--- config.mk ---
export PLATFORM = ihp-sg13g2
export DESIGN_NAME = spi_m3_master_seq
export DESIGN_NICKNAME = d
export VERILOG_FILES = /design/src/rtl/spi_m3_master_seq.sv
export SDC_FILE = /design/constraint.sdc
export NUM_CORES = 1
export LEC_CHECK = 0
export BUFFER_PORTS_ARGS = -buffer_cell sg13g2_buf_2
export CORE_UTILIZATION = 59
export CTS_BUF_LIST = sg13g2_buf_8
export DETAILED_ROUTE_END_ITERATION = 7
export PLACE_DENSITY = 0.83
export SYNTH_ARGS = -nofsm -noshare
export SYNTH_HDL_FRONTEND = slang
export SYNTH_SLANG_ARGS = --single-unit
--- constraint.sdc ---
create_clock -name clk -period 2.2 [get_ports clk]
set_clock_uncertainty 0.2 [all_clocks]
set_input_delay 0.33 -clock clk [delete_from_list [all_inputs] [get_ports clk]]
set_output_delay 0.33 -clock clk [all_outputs]
set_load 0.005 [all_outputs]
--- src/rtl/spi_m3_master_seq.sv ---
// Mode-3 SPI register-access master: frames one command as CS-low, 15-bit address,
// R/W bit and N data bytes, all LSB first, with write-byte stalls and read-byte delivery.
module spi_m3_master_seq #(
  parameter int CLK_DIV = 4
) (
  input  logic        clk,
  input  logic        rst_n,
  input  logic        cmd_valid,
  output logic        cmd_ready,
  input  logic        cmd_rw,
  input  logic [14:0] cmd_addr,
  input  logic [7:0]  cmd_len,
  input  logic [7:0]  wr_data,
  input  logic        wr_valid,
  output logic        wr_ready,
  output logic [7:0]  rd_data,
  output logic        rd_valid,
  output logic        busy,
  output logic        done,
  output logic        sck,
  output logic        cs_n,
  output logic        mosi,
  input  logic        miso
);

  localparam logic [7:0] DIV_LAST = 8'(CLK_DIV - 1);

  typedef enum logic [2:0] {
    ST_IDLE,
    ST_SETUP,
    ST_HDR,
    ST_FETCH,
    ST_DATA,
    ST_HOLD,
    ST_GAP
  } state_t;

  state_t      state_q, state_d;
  logic [7:0]  cnt_q, cnt_d;
  logic        phase_q, phase_d;
  logic [3:0]  hdr_cnt_q, hdr_cnt_d;
  logic [2:0]  bit_cnt_q, bit_cnt_d;
  logic [8:0]  byte_cnt_q, byte_cnt_d;
  logic        rw_q, rw_d;
  logic [7:0]  rd_data_q, rd_data_d;
  logic        rd_pend_q, rd_pend_d;
  logic        rd_valid_q, rd_valid_d;
  logic        done_q, done_d;
  logic        sck_q, sck_d;
  logic        cs_n_q, cs_n_d;
  logic        mosi_q, mosi_d;
  logic [15:0] hdr_q, hdr_d;
  logic [6:0]  wr_sh_q, wr_sh_d;
  logic [6:0]  rd_sh_q, rd_sh_d;
  logic        miso_s1_q, miso_s2_q;
  logic        last_cnt;

  always_comb begin
    state_d    = state_q;
    phase_d    = phase_q;
    hdr_cnt_d  = hdr_cnt_q;
    bit_cnt_d  = bit_cnt_q;
    byte_cnt_d = byte_cnt_q;
    rw_d       = rw_q;
    rd_data_d  = rd_data_q;
    rd_pend_d  = 1'b0;
    rd_valid_d = rd_pend_q;
    done_d     = 1'b0;
    mosi_d     = mosi_q;
    hdr_d      = hdr_q;
    wr_sh_d    = wr_sh_q;
    rd_sh_d    = rd_sh_q;
    wr_ready   = 1'b0;
    last_cnt   = (cnt_q == DIV_LAST);
    cnt_d      = last_cnt ? 8'd0 : cnt_q + 8'd1;

    case (state_q)
      ST_IDLE: begin
        cnt_d   = 8'd0;
        phase_d = 1'b0;
        if (cmd_valid) begin
          state_d    = ST_SETUP;
          hdr_d      = {cmd_rw, cmd_addr};
          rw_d       = cmd_rw;
          byte_cnt_d = (cmd_len == 8'd0) ? 9'd256 : {1'b0, cmd_len};
          hdr_cnt_d  = 4'd0;
          bit_cnt_d  = 3'd0;
        end
      end
      ST_SETUP: begin
        if (last_cnt) begin
          state_d = ST_HDR;
          phase_d = 1'b0;
          mosi_d  = hdr_q[0];
        end
      end
      ST_HDR: begin
        if (last_cnt) begin
          if (!phase_q) begin
            phase_d = 1'b1;
          end else begin
            hdr_d = hdr_q >> 1;
            if (hdr_cnt_q == 4'd15) begin
              bit_cnt_d = 3'd0;
              if (rw_q) begin
                state_d = ST_DATA;
                phase_d = 1'b0;
                mosi_d  = 1'b0;
              end else begin
                state_d = ST_FETCH;
              end
            end else begin
              hdr_cnt_d = hdr_cnt_q + 4'd1;
              phase_d   = 1'b0;
              mosi_d    = hdr_q[1];
            end
          end
        end
      end
      // Waits with sck high for the next write byte; no edges until it arrives.
      ST_FETCH: begin
        cnt_d = 8'd0;
        if (wr_valid) begin
          wr_ready = 1'b1;
          wr_sh_d  = wr_data[7:1];
          state_d  = ST_DATA;
          phase_d  = 1'b0;
          mosi_d   = wr_data[0];
        end
      end
      ST_DATA: begin
        if (last_cnt) begin
          if (!phase_q) begin
            phase_d = 1'b1;
          end else begin
            rd_sh_d = {miso_s2_q, rd_sh_q[6:1]};
            wr_sh_d = {1'b0, wr_sh_q[6:1]};
            phase_d = 1'b0;
            if (bit_cnt_q == 3'd7) begin
              bit_cnt_d  = 3'd0;
              byte_cnt_d = byte_cnt_q - 9'd1;
              if (rw_q) begin
                rd_data_d = {miso_s2_q, rd_sh_q};
                rd_pend_d = 1'b1;
              end
              if (byte_cnt_q == 9'd1) begin
                state_d = ST_HOLD;
              end else if (rw_q) begin
                mosi_d = 1'b0;
              end else begin
                state_d = ST_FETCH;
              end
            end else begin
              bit_cnt_d = bit_cnt_q + 3'd1;
              mosi_d    = rw_q ? 1'b0 : wr_sh_q[0];
            end
          end
        end
      end
      ST_HOLD: begin
        if (last_cnt) begin
          state_d = ST_GAP;
          mosi_d  = 1'b0;
        end
      end
      ST_GAP: begin
        if (last_cnt) begin
          state_d = ST_IDLE;
          done_d  = 1'b1;
        end
      end
      default: state_d = ST_IDLE;
    endcase

    // Pin levels follow the next state so they change on the same edge as the state.
    sck_d  = !(((state_d == ST_HDR) || (state_d == ST_DATA)) && !phase_d);
    cs_n_d = (state_d == ST_IDLE) || (state_d == ST_GAP);
  end

  always_ff @(posedge clk or negedge rst_n) begin
    if (!rst_n) begin
      state_q    <= ST_IDLE;
      cnt_q      <= 8'd0;
      phase_q    <= 1'b0;
      hdr_cnt_q  <= 4'd0;
      bit_cnt_q  <= 3'd0;
      byte_cnt_q <= 9'd0;
      rw_q       <= 1'b0;
      rd_data_q  <= 8'd0;
      rd_pend_q  <= 1'b0;
      rd_valid_q <= 1'b0;
      done_q     <= 1'b0;
      sck_q      <= 1'b1;
      cs_n_q     <= 1'b1;
      mosi_q     <= 1'b0;
    end else begin
      state_q    <= state_d;
      cnt_q      <= cnt_d;
      phase_q    <= phase_d;
      hdr_cnt_q  <= hdr_cnt_d;
      bit_cnt_q  <= bit_cnt_d;
      byte_cnt_q <= byte_cnt_d;
      rw_q       <= rw_d;
      rd_data_q  <= rd_data_d;
      rd_pend_q  <= rd_pend_d;
      rd_valid_q <= rd_valid_d;
      done_q     <= done_d;
      sck_q      <= sck_d;
      cs_n_q     <= cs_n_d;
      mosi_q     <= mosi_d;
    end
  end

  always_ff @(posedge clk) begin
    hdr_q     <= hdr_d;
    wr_sh_q   <= wr_sh_d;
    rd_sh_q   <= rd_sh_d;
    miso_s1_q <= miso;
    miso_s2_q <= miso_s1_q;
  end

  assign cmd_ready = (state_q == ST_IDLE);
  assign busy      = (state_q != ST_IDLE);
  assign rd_data   = rd_data_q;
  assign rd_valid  = rd_valid_q;
  assign done      = done_q;
  assign sck       = sck_q;
  assign cs_n      = cs_n_q;
  assign mosi      = mosi_q;

endmodule

## Yosys cells after proc, flatten, opt, wreduce, memory -nomap -nowiden

Index checks and enable logic that the tools add are counted.

| operators by class | value |
|---|---|
| add/subtract/negate cells | 4 |
| eq/ne operators | 25 |
| muxes and demuxes | 75 |
| reduce and logical (&&, ||, !) cells | 24 |

Operator list:

| kind | number |
|---|---|
| $mux 3 | 21 |
| $mux 16 | 3 |
| $mux 9 | 5 |
| $pmux 16 s2 | 1 |
| $mux 1 | 29 |
| $ne 2x2->1 const B | 11 |
| $mux 7 | 3 |
| $pmux 3 s7 | 1 |
| $eq 3x3->1 const B | 6 |
| $pmux 9 s2 | 1 |
| $mux 4 | 4 |
| $mux 8 | 2 |
| $reduce_and 5->1 | 3 |
| $pmux 7 s2 | 1 |
| $pmux 1 s5 | 2 |
| $eq 3x2->1 const B | 3 |
| $eq 9x1->1 const B | 1 |
| $pmux 3 s3 | 1 |
| $reduce_and 9->1 | 1 |
| $sub 9x1->9 const B | 1 |
| $add 8x1->8 const B | 1 |
| $eq 8x2->1 const B | 1 |
| $logic_not 8->1 | 1 |
| $pmux 4 s2 | 1 |
| other kinds (17) | 24 |

| word-level totals | value |
|---|---|
| flip-flop bits (word level) | 75 |
| bits of input ports | 37 |

## Logic depth before layout (Yosys ltp)

Gate-level depths: netlist (run 1).

| logic depth | value |
|---|---|
| depth after elaboration | 10 |
| gate-level depth with buffers | 8 |
| depth with buffers taken out | 7 |

## Least setup slack after synthesis (run 1)

No wires, ideal clock.

| timing | value |
|---|---|
| kind | register to register |
| from | register cnt_q[4] |
| to | register hdr_q[10] |
| arrival | 1.230 ns |
| required time | 1.878 ns |
| path slack | 0.649 ns |
| cell stages (with the launch flop) | 7 |
| buffers on the path | 1 |
| clock period less this slack | 1.551 ns |
| path through | dfrbpq_1 > or4_2 > nor4_2 > a21oi_2 > nor2_2 > buf_8 > mux2_1 |

| between the ends | value |
|---|---|
| cells in the longest elaborated chain, start to end | 3 |

Ends and longest elaborated chain:

| element | RTL line | RTL |
|---|---|---|
| start, declared | 39 | `logic [7:0] cnt_q, cnt_d;` |
| start signal, assigned | 198 | `cnt_q <= cnt_d;` |
| $eq 8x2->1 | 74 | `last_cnt = (cnt_q == DIV_LAST);` |
| $ne 2x2->1 (no source line) | - |  |
| $reduce_and 4->1 (no source line) | - |  |
| end signal, assigned | 215 | `hdr_q <= hdr_d;` |
| end, declared | 52 | `logic [15:0] hdr_q, hdr_d;` |

No other way between the ends.
A chain may end at the register's enable or synchronous reset.

## Worst setup path after layout (run 1)

| timing | value |
|---|---|
| from | register cnt_q[4] |
| to | register hdr_q[11] |

Same word-level chain as after synthesis.

==> results.json, run 1 <==
{
  "grt-ovfl-total": 0,
  "drt_iter0_markers": 211,
  "ys_seq_area_share_pct": 53.1,
  "die_x_um": 143,
  "fanout_violations": 1,
  "netlist_area_mm2": 0.00692,
  "area_delta_synth_final_pct": 17.9,
  "yosysWarnings": 1,
  "cts_resized": 0,
  "hp-class": "input port to flip-flop",
  "portBuffers": 52,
  "vias": 3059,
  "antenna_found_initial": 0,
  "crit_path_start_kind": "flip-flop",
  "place_inst": 466,
  "syn_avg_cell_area_um2": 18.7,
  "grt_pass1_wl_um": 19600,
  "path_max_fanout": 8,
  "htreeDepth": 4,
  "start_util_pct": 60.5,
  "setup_viol": 0,
  "hpwl_um": 9270,
  "drt_wl_total_um": 12100,
  "synth.distinct_cells": 34,
  "cp_slowest_cell": "nor4_2",
  "clk_latency_ps": 220,
  "ys.flop_type": "dfrbpq_1",
  "fin_cells": 491,
  "fp-row-count": 28,
  "yosys_register_bits": 75,
  "drive_gt1_share_pct": 15.7,
  "reg2regPathDepth": 6,
  "endpoint_kind": "flip-flop",
  "die-area_mm2": 0.0205,
  "core_mm2": 0.0114,
  "crit_path_max_incr_delay_ps": 300,
  "max_freq_mhz": 542,
  "cts.sinks": 75,
  "grtUsageTotal_pct": 8.52,
  "ioPinCount": 53,
  "n_antenna_cell": 0,
  "place_area_mm2": 0.00768,
  "cp_top_family": "simple AND/OR/NAND/NOR gates",
  "hold_violations": 0,
  "critPathBufInv": 1,
  "power.static_leakage_nw": 259,
  "fin_nets": 525,
  "cp.required_ps": 2100,
  "grt_pass1_vias": 3138,
  "tightest_slew_ps": 394,
  "final_max_slew_viol_count": 0,
  "ant_nets": 0,
  "status": "finished, violations left",
  "peakVddDrop_v": 0.00635,
  "grt_max_degree": 17,
  "critPathKind": "flip-flop to flip-flop",
  "finalSetupTns_ps": 0,
  "power_density_mw_per_mm2": 570,
  "drtPass1Iterations": 4,
  "path_depth": 6,
  "dp_slack_ps": 359,
  "cts_made_buffers": 17,
  "final_area_mm2": 0.00816,
  "cts_tree": "built",
  "syn-instance-count": 370,
  "drt-vias-per-instance": 6.23,
  "rsz0062_at_grt": "no",
  "gp_congestion": 0.492,
  "finalCriticalPeriod_ps": 1840,
  "holdPathStages": 3,
  "failed_checks": "max-fanout violations",
  "timing.max_cap.violations": 0,
  "drc": 0,
  "clk_pin_slew_worst_paths_ps": 30,
  "clock_path_buffers": 2,
  "post_drt_wl_per_cell_um": 24.6,
  "period_share_pct": 83.9,
  "fin_ws_ps": 355,
  "taps": 0,
  "cp.arrival_ps": 1750,
  "die_y_um": 143,
  "relSlewSlack_pct": 84.3,
  "cts-root-buf": "buf_8",
  "path_cells": "or4_2 > nor4_2 > a21oi_2 > nor2_2 > buf_2 > mux2_1"
}
registers in the layout, indices dropped and copies added, names as in the netlist, 3 cells and up:
name	cells
hdr_q	16
byte_cnt_q	9
cnt_q	8
rd_data	8
rd_sh_q	7
wr_sh_q	7
hdr_cnt_q	4
bit_cnt_q	3
state_q	3
worst reg2reg max path: cells and delay by family, from the launching register on:
family                 cells  stage delay (ps)
and+or+nand+nor            3              780
DFF                        1              220
muxes                      1              190
buffers and inverters      1              200
AOI/OAI and AO/OA          1              140
cell usage in the layout, fill, tap and decap left out, drive strengths merged, types with 7 or more instances in the layout:
| cell | count |
|---|---|
| buf | 97 |
| dfrbpq | 75 |
| mux2 | 57 |
| tiehi | 32 |
| nor2 | 32 |
| o21ai | 28 |
| inv | 24 |
| nand2 | 23 |
| a21oi | 18 |
| nand3 | 14 |
| nand4 | 10 |
| nor4 | 10 |
| nand2b | 8 |
| nor3 | 8 |
| and2 | 7 |
| a22oi | 7 |
cell usage after synthesis, types with 8 or more instances:
| library cell | count | area (µm²) |
|---|---|---|
| nand2b_1 | 8 | 72.6 |
| nand3_1 | 14 | 127 |
| o21ai_1 | 28 | 254 |
| nand4_1 | 10 | 109 |
| nor4_1 | 9 | 98.0 |
| mux2_1 | 57 | 1030 |
| inv_1 | 19 | 103 |
| nor2_1 | 30 | 218 |
| dfrbpq_1 | 75 | 3670 |
| nor3_1 | 8 | 72.6 |
| nand2_1 | 22 | 160 |
| a21oi_1 | 16 | 145 |
area by class of cell:
cell class	count	area [µm²]
sequential	75	3670
fill	496	3270
multi-input combinational	260	2990
timing repair buffer	83	726
clock buffer	17	401
tie	32	232
inverter	19	103
clock inverter	5	27.2
routing by layer:
layer	wire [µm]	GRT usage [%]
Metal5	34	0
Metal4	616	0.250
Metal3	4890	12.5
Metal2	6560	22.6
kinds of logic (layout without fill, tap and decap cells):
family,Yosys count,in the layout,synth area share [%]
AO/OA/AOI/OAI,63,63,9.28
XOR/XNOR,9,9,1.89
buffers and inverters,34,124,3.49
flip-flops,75,75,53.1
multiplexers,57,57,15.0
other,1,32,0.105
AND/OR/NAND/NOR,131,131,17.2
metrics by stage:
stage	hold slack (ps)	total power [mW]	util (%)
after floorplan	-16.4	3.41	-
after global placement	-15.5	3.68	67.2
after detailed placement	-15.8	3.73	67.2
after CTS	85.3	4.66	71.4
after global routing	82.2	4.88	71.4
final	94.6	4.65	71.4
what timing repair did:
item / CTS / global route
setup buffers: 0 / 0
hold buffers: 3 / 0
endpoints found under the hold margin: 3 / 0
report_power, final:
part / internal, mW / total, mW / switching (mW)
Sequential: 2.43 / 2.62 / 0.194
Combinational: 0.518 / 1.11 / 0.593
Clock: 0.568 / 0.916 / 0.348
worst paths after layout:
path                                  from       endpoint  slack (ps)
worst max-delay path              cnt_q[4]      hdr_q[11]         360
worst min-delay path            wr_data[7]     wr_sh_q[6]          90
worst max register to register    cnt_q[4]      hdr_q[11]         360
worst min register to register    cnt_q[0]       cnt_q[0]         100
max in group asynchronous            rst_n  byte_cnt_q[3]        1180
min in group asynchronous            rst_n     rd_data[1]         120
Power figures use the tool's default switching activity.
==> inputs of run 2 (changes only) <==
--- a/config.mk
+++ b/config.mk
@@ -5,11 +5,12 @@
 export SDC_FILE = /design/constraint.sdc
 export NUM_CORES = 1
 export LEC_CHECK = 0
+export ABC_AREA = 1
 export BUFFER_PORTS_ARGS = -buffer_cell sg13g2_buf_2
-export CORE_UTILIZATION = 59
+export CORE_UTILIZATION = 53
 export CTS_BUF_LIST = sg13g2_buf_8
 export DETAILED_ROUTE_END_ITERATION = 7
-export PLACE_DENSITY = 0.83
+export PLACE_DENSITY = 0.79
 export SYNTH_ARGS = -nofsm -noshare
 export SYNTH_HDL_FRONTEND = slang
 export SYNTH_SLANG_ARGS = --single-unit
==> constraint.sdc (replaced) <==
create_clock -name clk -period 1.6 [get_ports clk]
set_clock_uncertainty 0.2 [all_clocks]
set_input_delay 0.24 -clock clk [delete_from_list [all_inputs] [get_ports clk]]
set_output_delay 0.24 -clock clk [all_outputs]
set_load 0.005 [all_outputs]
==> results.json, run 2 <==
{
  "fin_nets": 646,
  "synthSimpleGateAreaFrac_pct": 25.8,
  "ant_nets": 0,
  "clk_pin_slew_worst_paths_ps": 30,
  "grt_max_degree": 17,
  "fin_util_pct": 67.1,
  "cp_slowest_cell": "dfrbpq_1",
  "grt-ovfl-total": 0,
  "syn-instance-count": 472,
  "cts_tree": "built",
  "cp.arrival_ps": 1410,
  "period_share_pct": 94.6,
  "finalCriticalPeriod_ps": 1510,
  "yosysTopAreaCell": "dfrbpq_1",
  "endpoint_kind": "flip-flop",
  "area_delta_synth_final_pct": 21.2,
  "failed_checks": "max-fanout violations",
  "timing.max_cap.violations": 0,
  "syn_avg_cell_area_um2": 14.6,
  "ys_top_cells_by_count": "85 x nand2_1, 75 x dfrbpq_1, 67 x o21ai_1",
  "yosysWarnings": 1,
  "crit_path_start_kind": "flip-flop",
  "drt_iter0_markers": 284,
  "ys.flop_type": "dfrbpq_1",
  "largest_reg_flops": 16,
  "clk_latency_ps": 230,
  "synthMuxAreaShare_pct": 0.263,
  "die_y_um": 149,
  "final_max_slew_viol_count": 0,
  "ioPinCount": 53,
  "path_max_fanout": 7,
  "holdPathEnd": "hdr_q[14]",
  "crit_top_cell": "nand2_2",
  "synth_xor_area_share_pct": 0.210,
  "grt_pass1_wl_um": 19400,
  "drt-vias-per-instance": 5.49,
  "synth-compound-area-share_pct": 13.3,
  "drt_wl_total_um": 12200,
  "fanout_violations": 1,
  "gp_congestion": 0.487,
  "cts.sinks": 75,
  "power_density_mw_per_mm2": 737,
  "drive_gt1_share_pct": 17.2,
  "holdPathStages": 3,
  "cts-root-buf": "buf_8",
  "drtPass1Iterations": 4,
  "portBuffers": 52,
  "fp-row-count": 29,
  "vias": 3360,
  "hp-class": "input port to flip-flop",
  "peakVddDrop_v": 0.0166,
  "path_cells": "nand2_2 > inv_2 > nand2_2 > nor2_2 > nand2_2 > nand2_2 > and2_1 > nand2_2 > buf_2 > buf_1 > o21ai_1",
  "synth.distinct_cells": 28,
  "final_common_cell": "nand2_1",
  "hpwl_um": 9470,
  "synthMostInstantiatedCell": "nand2_1",
  "power.static_leakage_nw": 306,
  "status": "finished, violations left",
  "start_util_pct": 55.4,
  "n_antenna_cell": 0,
  "synth_area_leaders": "dfrbpq_1 53%, nand2_1 8.9%, o21ai_1 8.8%, nor2_1 6.2%, inv_1 4.7%",
  "crit_path_max_incr_delay_ps": 200,
  "die-area_mm2": 0.0222,
  "netlist_area_mm2": 0.00690,
  "core_mm2": 0.0125,
  "clock_path_buffers": 2,
  "synth.top_cell.area_share_pct": 53.2,
  "grtUsageTotal_pct": 7.77,
  "hold_violations": 0,
  "critPathKind": "flip-flop to flip-flop",
  "relSlewSlack_pct": 90.8,
  "grt_pass1_vias": 3289,
  "max_freq_mhz": 660,
  "cts_made_buffers": 17,
  "antenna_found_initial": 0,
  "rsz0062_at_grt": "yes",
  "r2r_start": "cnt_q[0]",
  "drc": 0,
  "htreeDepth": 4,
  "tightest_slew_ps": 231,
  "reg2regPathDepth": 11,
  "setup_viol": 0,
  "taps": 0,
  "layout_common_cells": "84 x nand2_1, 74 x dfrbpq_1, 67 x o21ai_1",
  "die_x_um": 149,
  "r2r_slack_ps": 90,
  "fin_hold_ws_ps": 34.3,
  "synth_comb_area_leader": "simple AND/OR/NAND/NOR gates",
  "largest_register": "hdr_q",
  "top_regs": "hdr_q (16), byte_cnt_q (9)",
  "hp-start": "cmd_addr[14]",
  "r2r-end": "hdr_q[12]",
  "post_drt_wl_per_cell_um": 19.9,
  "ys_seq_area_share_pct": 53.2,
  "yosys_register_bits": 75,
  "cp.required_ps": 1500
}
-- run 2: cell count changes after synthesis, moves of 6 or more --
| cell | change |
|---|---|
| nand2_1 | +63 |
| mux2_1 | -56 |
| inv_1 | +40 |
| o21ai_1 | +39 |
| nor2_1 | +29 |
| nand2b_1 | +13 |
| a21oi_1 | +12 |
| nand4_1 | -8 |
| nor4_1 | -7 |
| nand2_2 | +6 |
-- run 2: worst max-delay path by stage --
stage               slack, ps          to  cells after the start          from
global route              -10    hdr_q[3]                     10      cnt_q[7]
floorplan                 240   hdr_q[10]                     11      cnt_q[0]
finish                     90   hdr_q[12]                     11      cnt_q[0]
CTS                        60  rd_data[1]                      8  bit_cnt_q[1]
global placement          170    hdr_q[6]                     10      cnt_q[7]
detailed placement         60  rd_data[1]                      8  bit_cnt_q[0]
-- run 2: area by class of cell --
class | count | area [µm²]
flip-flops and latches | 75 | 3680
tie cells | 32 | 232
multi-input cells | 321 | 2740
repair buffers | 100 | 943
inverters | 62 | 343
clock inverters | 5 | 27.2
fillers | 628 | 4100
clock buffers | 17 | 401
-- run 2: what timing repair did --
| action | in CTS | in global routing |
|---|---|---|
| hold endpoints to repair | 4 | 2 |
| setup endpoints to repair | 0 | 26 |
| hold buffers | 4 | 2 |
| resized for setup | 0 | 5 |
| setup buffers | 0 | 5 |
-- run 2: kinds of logic (layout without fill, tap and decap cells) --
kind of cell | count (synthesis) | count (layout)
simple gates | 219 | 219
flops | 75 | 75
xor+xnor | 1 | 1
compound gates | 100 | 100
other cells | 1 | 32
buf+inv | 75 | 184
mux | 1 | 1
-- run 2: stage by stage --
stage                     setup slack (ps)  instance area, µm²  power (mW)  cells  TNS (ps)
after floorplan                        245                7130        4.49    503         0
after global placement                 165                7770        4.82    579         0
after detailed placement              57.3                7770        4.89    579         0
after CTS                             63.4                8270        6.18    605         0
after global routing                 -12.7                8370        6.49    612     -34.2
final                                 85.9                8370        6.17    612         0
-- run 2: power breakdown --
group          internal, mW  switching [mW]
Clock                 0.781           0.481
Combinational         0.543           0.841
Sequential             3.30           0.218
-- run 2: layer usage --
metal,track usage [%],routed length [µm],vias up
Metal4,0.0828,465,0
Metal1,-,-,1818
Metal3,11.0,4760,96
Metal5,0,0,-
Metal2,21.2,6940,1446
-- run 2: critical path: cells and delay by family, from the launching register on --
kind                   cells  cell delay (ps)
buffers and inverters      3              290
AO/OA/AOI/OAI              1              110
flip-flops                 1              200
AND/OR/NAND/NOR            7              590
